File: src/rtl/algorithm_reduce.sv
// Stream reduction: folds one element stream into a single accumulator
// using wrap sum, saturating sum, min or max, with count and overflow.
module algorithm_reduce #(
  parameter int WIDTH       = 8,
  parameter int ACC_WIDTH   = 8,
  parameter int MODE        = 0,
  parameter int SIGNED      = 0,
  parameter int COUNT_WIDTH = 16
) (
  input  logic                   clk,
  input  logic                   rst,
  input  logic                   in_valid,
  output logic                   in_ready,
  input  logic [WIDTH-1:0]       sIn,
  input  logic                   sIn_valid,
  input  logic                   sIn_last,
  output logic                   sIn_ready,
  output logic                   out_valid,
  input  logic                   out_ready,
  output logic [ACC_WIDTH-1:0]   sum,
  output logic [COUNT_WIDTH-1:0] count,
  output logic                   overflow
);

  localparam logic [1:0] S_IDLE = 2'd0;
  localparam logic [1:0] S_RUN  = 2'd1;
  localparam logic [1:0] S_DONE = 2'd2;

  localparam int MSB = ACC_WIDTH - 1;

  localparam bit SGN    = (SIGNED != 0);
  localparam bit IS_SAT = (MODE == 1);
  localparam bit IS_MIN = (MODE == 2);
  localparam bit IS_MAX = (MODE == 3);

  localparam logic [ACC_WIDTH-1:0] ACC_ONES = '1;
  localparam logic [ACC_WIDTH-1:0] ACC_MAX =
    SGN ? (ACC_ONES >> 1) : ACC_ONES;
  localparam logic [ACC_WIDTH-1:0] ACC_MIN =
    SGN ? ~(ACC_ONES >> 1) : '0;
  localparam logic [ACC_WIDTH-1:0] IDENT =
    IS_MIN ? ACC_MAX : (IS_MAX ? ACC_MIN : '0);

  logic [1:0]             state;
  logic [1:0]             state_nxt;
  logic [ACC_WIDTH-1:0]   acc;
  logic [ACC_WIDTH-1:0]   acc_nxt;
  logic [COUNT_WIDTH-1:0] cnt_nxt;
  logic                   ovf_nxt;

  logic [ACC_WIDTH-1:0]   ext;
  logic [ACC_WIDTH:0]     add_w;
  logic [ACC_WIDTH-1:0]   add;
  logic                   ovf_add;
  logic [ACC_WIDTH-1:0]   clamp_val;
  logic                   ext_lt;
  logic                   ext_gt;
  logic [ACC_WIDTH-1:0]   acc_step;
  logic                   ovf_step;

  always_comb begin
    ext = '0;
    ext[WIDTH-1:0] = sIn;
    for (int i = WIDTH; i < ACC_WIDTH; i++) begin
      ext[i] = SGN & sIn[WIDTH-1];
    end
  end

  assign add_w = {1'b0, acc} + {1'b0, ext};
  assign add   = add_w[MSB:0];

  // Signed overflow: operands agree in sign, result does not.
  assign ovf_add = SGN
    ? ((acc[MSB] == ext[MSB]) && (add[MSB] != acc[MSB]))
    : add_w[ACC_WIDTH];

  assign clamp_val = (SGN && ext[MSB]) ? ACC_MIN : ACC_MAX;

  // Flipping the sign bit maps signed order onto unsigned order.
  assign ext_lt = (ext ^ ACC_MIN) < (acc ^ ACC_MIN);
  assign ext_gt = (ext ^ ACC_MIN) > (acc ^ ACC_MIN);

  always_comb begin
    acc_step = add;
    ovf_step = 1'b0;
    unique case (1'b1)
      IS_MIN: begin
        acc_step = ext_lt ? ext : acc;
      end
      IS_MAX: begin
        acc_step = ext_gt ? ext : acc;
      end
      IS_SAT: begin
        acc_step = ovf_add ? clamp_val : add;
        ovf_step = ovf_add;
      end
      default: begin
        acc_step = add;
        ovf_step = ovf_add;
      end
    endcase
  end

  always_comb begin
    state_nxt = state;
    acc_nxt   = acc;
    cnt_nxt   = count;
    ovf_nxt   = overflow;
    case (state)
      S_IDLE: begin
        if (in_valid) begin
          state_nxt = S_RUN;
          acc_nxt   = IDENT;
          cnt_nxt   = '0;
          ovf_nxt   = 1'b0;
        end
      end
      S_RUN: begin
        if (sIn_valid) begin
          acc_nxt = acc_step;
          ovf_nxt = overflow | ovf_step;
          if (!(&count)) begin
            cnt_nxt = count + COUNT_WIDTH'(1);
          end
        end
        if (sIn_last) begin
          state_nxt = S_DONE;
        end
      end
      S_DONE: begin
        if (out_ready) begin
          state_nxt = S_IDLE;
        end
      end
      default: begin
        state_nxt = S_IDLE;
      end
    endcase
  end

  always_ff @(posedge clk) begin
    if (rst) begin
      state    <= S_IDLE;
      acc      <= '0;
      sum      <= '0;
      count    <= '0;
      overflow <= 1'b0;
    end else begin
      state    <= state_nxt;
      acc      <= acc_nxt;
      count    <= cnt_nxt;
      overflow <= ovf_nxt;
      sum      <= (state_nxt == S_DONE) ? acc_nxt : '0;
    end
  end

  assign in_ready  = (state == S_IDLE) && !rst;
  assign sIn_ready = (state == S_RUN);
  assign out_valid = (state == S_DONE);

endmodule

File: config.mk
export PLATFORM = ihp-sg13g2
export DESIGN_NAME = algorithm_reduce
export DESIGN_NICKNAME = d
export VERILOG_FILES = /design/src/rtl/algorithm_reduce.sv
export SDC_FILE = /design/constraint.sdc
export NUM_CORES = 1
export LEC_CHECK = 0
export BUFFER_PORTS_ARGS = -buffer_cell sg13g2_buf_2
export CAP_MARGIN = 20
export CORE_ASPECT_RATIO = 1.1
export CORE_MARGIN = 22
export CORE_UTILIZATION = 40
export CTS_CLUSTER_SIZE = 8
export DETAILED_ROUTE_END_ITERATION = 10
export GPL_ROUTABILITY_DRIVEN = 0
export PLACE_DENSITY = 0.63
export SYNTH_ARGS = -nofsm -noshare
export SYNTH_HDL_FRONTEND = slang
export SYNTH_SLANG_ARGS = --single-unit
export TNS_END_PERCENT = 30
File: constraint.sdc
create_clock -name clk -period 2 [get_ports clk]
set_clock_uncertainty 0.2 [all_clocks]
set_input_delay 0.3 -clock clk [delete_from_list [all_inputs] [get_ports clk]]
set_output_delay 0.3 -clock clk [all_outputs]
set_load 0.01 [all_outputs]
==> flow_summary.ini, run 1 <==
[run_status]
status = complete, no violations

[clock_tree]
cts.path.max_buffers = 2
cts_hold_buf = 0
cts-root-buf = buf_4
cts_tree = done
clk_latency_ps = 220
htree_levels = 3
cts_setup_buffers = 0
cts_buffers = 9
cts_resized = 0
cts_num_sinks = 35
clkSlewWorstSetupHoldPaths_ps = 40

[critical_path]
crit_path_frequent_cell = buf_1
worstPathCellList = inv_1, nand2_2, inv_2, buf_1, buf_1, buf_2
worst_r2r_endpoint = count[9]
crit_required_ps = 1500
start_kind = flip-flop
slowest_stage = dfrbpq_1
path_delay_family = buffers and inverters
r2r_start = count[1]
critPathBufInv = 5
rrSetupSlack_ps = 330
reg2regPathDepth = 7
cp_max_fo = 7
crit_type = flip-flop to output pin
critPathMaxStageDelay_ps = 190
crit_arrival_ps = 1270
cp-end-kind = output pin

[drt]
dr.pass1.iters = 4
via_per_inst = 5.61
totalWireLength_mm = 7.75
drc_errors = 0
drt_iter0_markers = 108
vias = 1920
drtAntennaViolNets = 0
wl_per_cell_um = 22.7
wl_metal3_mm = 3.26
wl_metal2_mm = 4.27
wl_metal4_um = 192

[placement]
io_buffer_count = 41
place_inst = 327
hpwl_mm = 6.06
placed_area_um2 = 4380

[sta]
finalHoldViolations = 0
setup_viol = 0
post-route-period-util = 0.887
rsz0062_at_grt = no
worst_pin_slew_ps = 239
fmax_ghz = 0.563
period_minus_slack_ps = 1770
tns_ps = 0
relSlewSlack = 0.905
drv_fanout = 0
final_max_slew_viol_count = 0

[cells_and_area]
final_cells = 342
final_cell_mix = buf_2 (41), a21oi_1 (36), dfrbpq_1 (35), tiehi (35), nor2_1 (26)
layout-drive-gt1-share = 0.175
fin_nets = 353
area_growth_pct = 21.4
final_common_cell = buf_2
fin_area_um2 = 4550
antenna_cells = 0

[global_route]
antenna_found_initial = 0
grt_pass1_wl_mm = 12.3
grt_pass1_vias = 1963
grt_max_degree = 9
grt_overflow = 0
grt_usage = 0.0573

[worst_hold_path]
min_path_cells = 3
hold_class = input pin to flip-flop
min_from = sIn_last
worstHoldEndpoint = state[0]

[floorplan]
io_pins = 42
dieArea_um2 = 19800
die_w_um = 136
initial_utilization = 0.414
rows = 26
die_y_um = 146
core-area_um2 = 9060
num_tap_cells = 0

[logic_synthesis]
synth_cells = 249
avgSynthCellArea_um2 = 15.1
ys_seq_elements = 35
synthDistinctLibCells = 35
ys_warn_count = 1
syn_area_um2 = 3750
ys_seq_area_frac = 0.457
synthFlopType = dfrbpq_1

[power]
ir_drop_mv = 2.47
leakagePower_uw = 0.295
powerDensity_nw_per_um2 = 316

[job]
max_cap_viol_count = 0
cells by family (layout without fill, tap and decap cells):
kind of cell    count (synthesis)  after routing  synth area share
other cells                     1             35           0.00194
compound gates                 64             64             0.168
simple gates                  115            115             0.286
flops                          35             35             0.457
xor+xnor                        7              7            0.0271
mux                             4              4            0.0194
buf+inv                        23             82            0.0406
worst register-to-register path, delay by kind of cell (launching register included):
family / cells / stage delay [ps]
AND/OR/NAND/NOR: 5 / 950
AO/OA/AOI/OAI: 2 / 160
flip-flops: 1 / 250
routing by layer:
layer,up-vias,part of all wire,GRT usage
Metal1,1045,-,-
Metal2,839,0.55,0.148
Metal3,34,0.42,0.0878
Metal4,2,0.025,0
Metal5,-,0.0025,0
flip-flops by register name, summed over array words and instances, names as in the netlist:
register,cells
count,16
acc,8
sum,8
state,2
overflow,1
Yosys cell counts, drive strengths merged, types with 2 or more instances:
cell     n  share of area
a21o     8          0.027
a21oi   36          0.087
a221oi   2         0.0077
a22oi    5          0.014
and2    12          0.030
and4     5          0.020
buf      8          0.018
dfrbpq  35           0.46
inv     15          0.022
mux2     4          0.019
nand2   22          0.045
nand2b   5          0.014
nand3    7          0.017
nand3b   2         0.0068
nand4    4          0.012
nor2    26          0.050
nor2b    5          0.012
nor3    16          0.045
nor4     3          0.012
o21ai   13          0.031
or2      3         0.0073
or3      4          0.014
xnor2    3          0.012
xor2     4          0.015
stage by stage:
step	utilization	hold WS, ps	total power (uW)	setup WS (ps)
finish	0.503	101	1440	225
global route	0.503	77.3	1490	92.3
CTS	0.501	5.12	1450	208
detailed placement	0.484	142	1100	336
global placement	0.484	118	1100	343
floorplan	-	122	1060	487
where the power goes:
part           switching [uW]  internal (uW)
combinational            81.1           47.1
sequential               7.48            959
clock                     170            172
total                     259           1180
area by class of cell:
cell class	count	area, um^2
clock buffer	9	131
clock inverter	5	27.2
fill	550	4500
inverter	15	83.5
multi-input combinational	190	1880
sequential	35	1710
tie	35	254
timing repair buffer	53	468
worst max path at each step:
stage	startpoint	end	slack, ps	cells past startpoint
after CTS	state[1]	sIn_ready	210	6
after global routing	state[1]	sIn_ready	90	6
after detailed placement	count[1]	count[12]	340	7
final	state[1]	sIn_ready	230	6
after global placement	count[1]	count[9]	340	7
after floorplan	count[0]	count[14]	490	8
Note: power is estimated with default switching activity, not from simulation.
==> run 2, diff against run 1 <==
- PLACE_DENSITY: 0.63 -> 0.65
- clock period: 2 -> 1.5 ns (I/O delays scaled with it)
==> run 2 against run 1 <==
Compared with the run above: setup slack got worse by 150 ps; critical path depth increased by 1; via count increased by 3.4%; non-clock buffer count increased by 21; critical endpoint is now count[14]; highest routed layer is now Metal4.
==> flow_summary.ini, run 2 (same netlist as run 1, synthesis figures left out) <==
[run_status]
status = complete, no violations

[clock_tree]
htree_levels = 3
cts_num_sinks = 35
cts_hold_buf = 0
cts-root-buf = buf_4
clk_latency_ps = 220
clkSlewWorstSetupHoldPaths_ps = 40
cts_buffers = 9
cts.path.max_buffers = 2
cts_tree = done

[sta]
post-route-period-util = 0.949
setup_viol = 0
worst_pin_slew_ps = 198
final_max_slew_viol_count = 0
period_minus_slack_ps = 1420
finalHoldViolations = 0
drv_fanout = 0
fmax_ghz = 0.703
rsz0062_at_grt = yes
relSlewSlack = 0.921

[floorplan]
rows = 26
num_tap_cells = 0
initial_utilization = 0.414
core-area_um2 = 9060
dieArea_um2 = 19800
die_y_um = 146
io_pins = 42
die_w_um = 136

[cells_and_area]
area_growth_pct = 26.2
layout-drive-gt1-share = 0.184
final_common_cell = buf_2
antenna_cells = 0
fin_area_um2 = 4730
final_cell_mix = buf_2 (44), a21oi_1 (36), tiehi (35)
final_cells = 365
largest_register_ffs = 16
largestRegisters = count x16, acc x8, sum x8
largest_register = count
fin_nets = 374

[critical_path]
start_kind = flip-flop
reg2regPathDepth = 7
cp-end-kind = flip-flop
worst_r2r_endpoint = count[14]
r2r_start = count[0]
startpoint = count[0]
crit_type = flip-flop to flip-flop
crit_required_ps = 1410
rrSetupSlack_ps = 80
crit_arrival_ps = 1330
cp_max_fo = 6

[power]
powerDensity_nw_per_um2 = 411
leakagePower_uw = 0.285
ir_drop_mv = 3.21

[drt]
drc_errors = 0
vias = 1986
dr.pass1.iters = 4
totalWireLength_mm = 7.80
wl_per_cell_um = 21.4
drtAntennaViolNets = 0
drt_iter0_markers = 100
via_per_inst = 5.44

[worst_hold_path]
min_path_cells = 3
min_from = sIn_last
hold_class = input pin to flip-flop
worstHoldEndpoint = state[0]

[placement]
io_buffer_count = 41
hpwl_mm = 6.21
place_inst = 346
placed_area_um2 = 4530

[global_route]
grt_overflow = 0
use_metal3 = 0.0860
grt_pass1_wl_mm = 12.2
top_usage_layer = Metal2
grt_max_degree = 9
grt_usage = 0.0556
antenna_found_initial = 0
gr-usage-metal2 = 0.142
grtUsagemetal4 = 0
grt_pass1_vias = 1964

[job]
max_cap_viol_count = 0
run 2: changes by cell type in the layout (fill, tap and decap cells not counted), sizes merged:
cell	delta
dlygate4sd3	-1
buf	+24
run 2: what timing repair did:
item	4_1_cts	5_1_grt
setup buffers	0	3
gates resized for setup	0	3
setup endpoints to repair	0	13
run 2: layout make-up:
cell class                 count  area (um^2)
timing repair buffer          74          617
clock inverter                 5         27.2
multi-input combinational    190         1890
sequential                    35         1720
clock buffer                  11          145
inverter                      15         83.5
tie                           35          254
fill                         548         4330
run 2: how the worst max path moves through the flow:
stage | endpoint | cells past startpoint
2_1_floorplan | count[14] | 8
3_5_place_dp | overflow | 9
5_1_grt | sum[4] | 7
4_1_cts | count[14] | 7
3_3_place_gp | sum[6] | 8
6_report | count[14] | 7
run 2: metrics by stage:
stage          hold WS (ps)  utilization  total power [uW]  setup TNS [ps]  setup WS, ps
2_1_floorplan           112            -              1410               0          14.6
3_3_place_gp            121        0.500              1480               0          38.9
3_5_place_dp            139        0.500              1480               0          30.8
4_1_cts                7.46        0.519              1960               0          24.3
5_1_grt                15.1        0.522              2020           -3.26         -3.24
6_report               14.5        0.522              1940               0          77.1
run 2: power by group:
part / internal [uW] / total (uW) / switching, uW
combinational: 66.6 / 178 / 111
sequential: 1280 / 1290 / 8.43
clock: 245 / 478 / 233
run 2: worst max-delay path: stages (launching register included):
cell and delay (ps):
dfrbpq_2 190, nand4_1 170, nor4_2 150, and2_2 170, and4_2 210, nand2_2 80, nor3_2 90, nor3_2 40
run 2: per-layer routing:
metal	routed length (um)	vias to the layer above
Metal1	-	1087
Metal2	4130	862
Metal3	3420	37
Metal4	262	0
Metal5	0	-
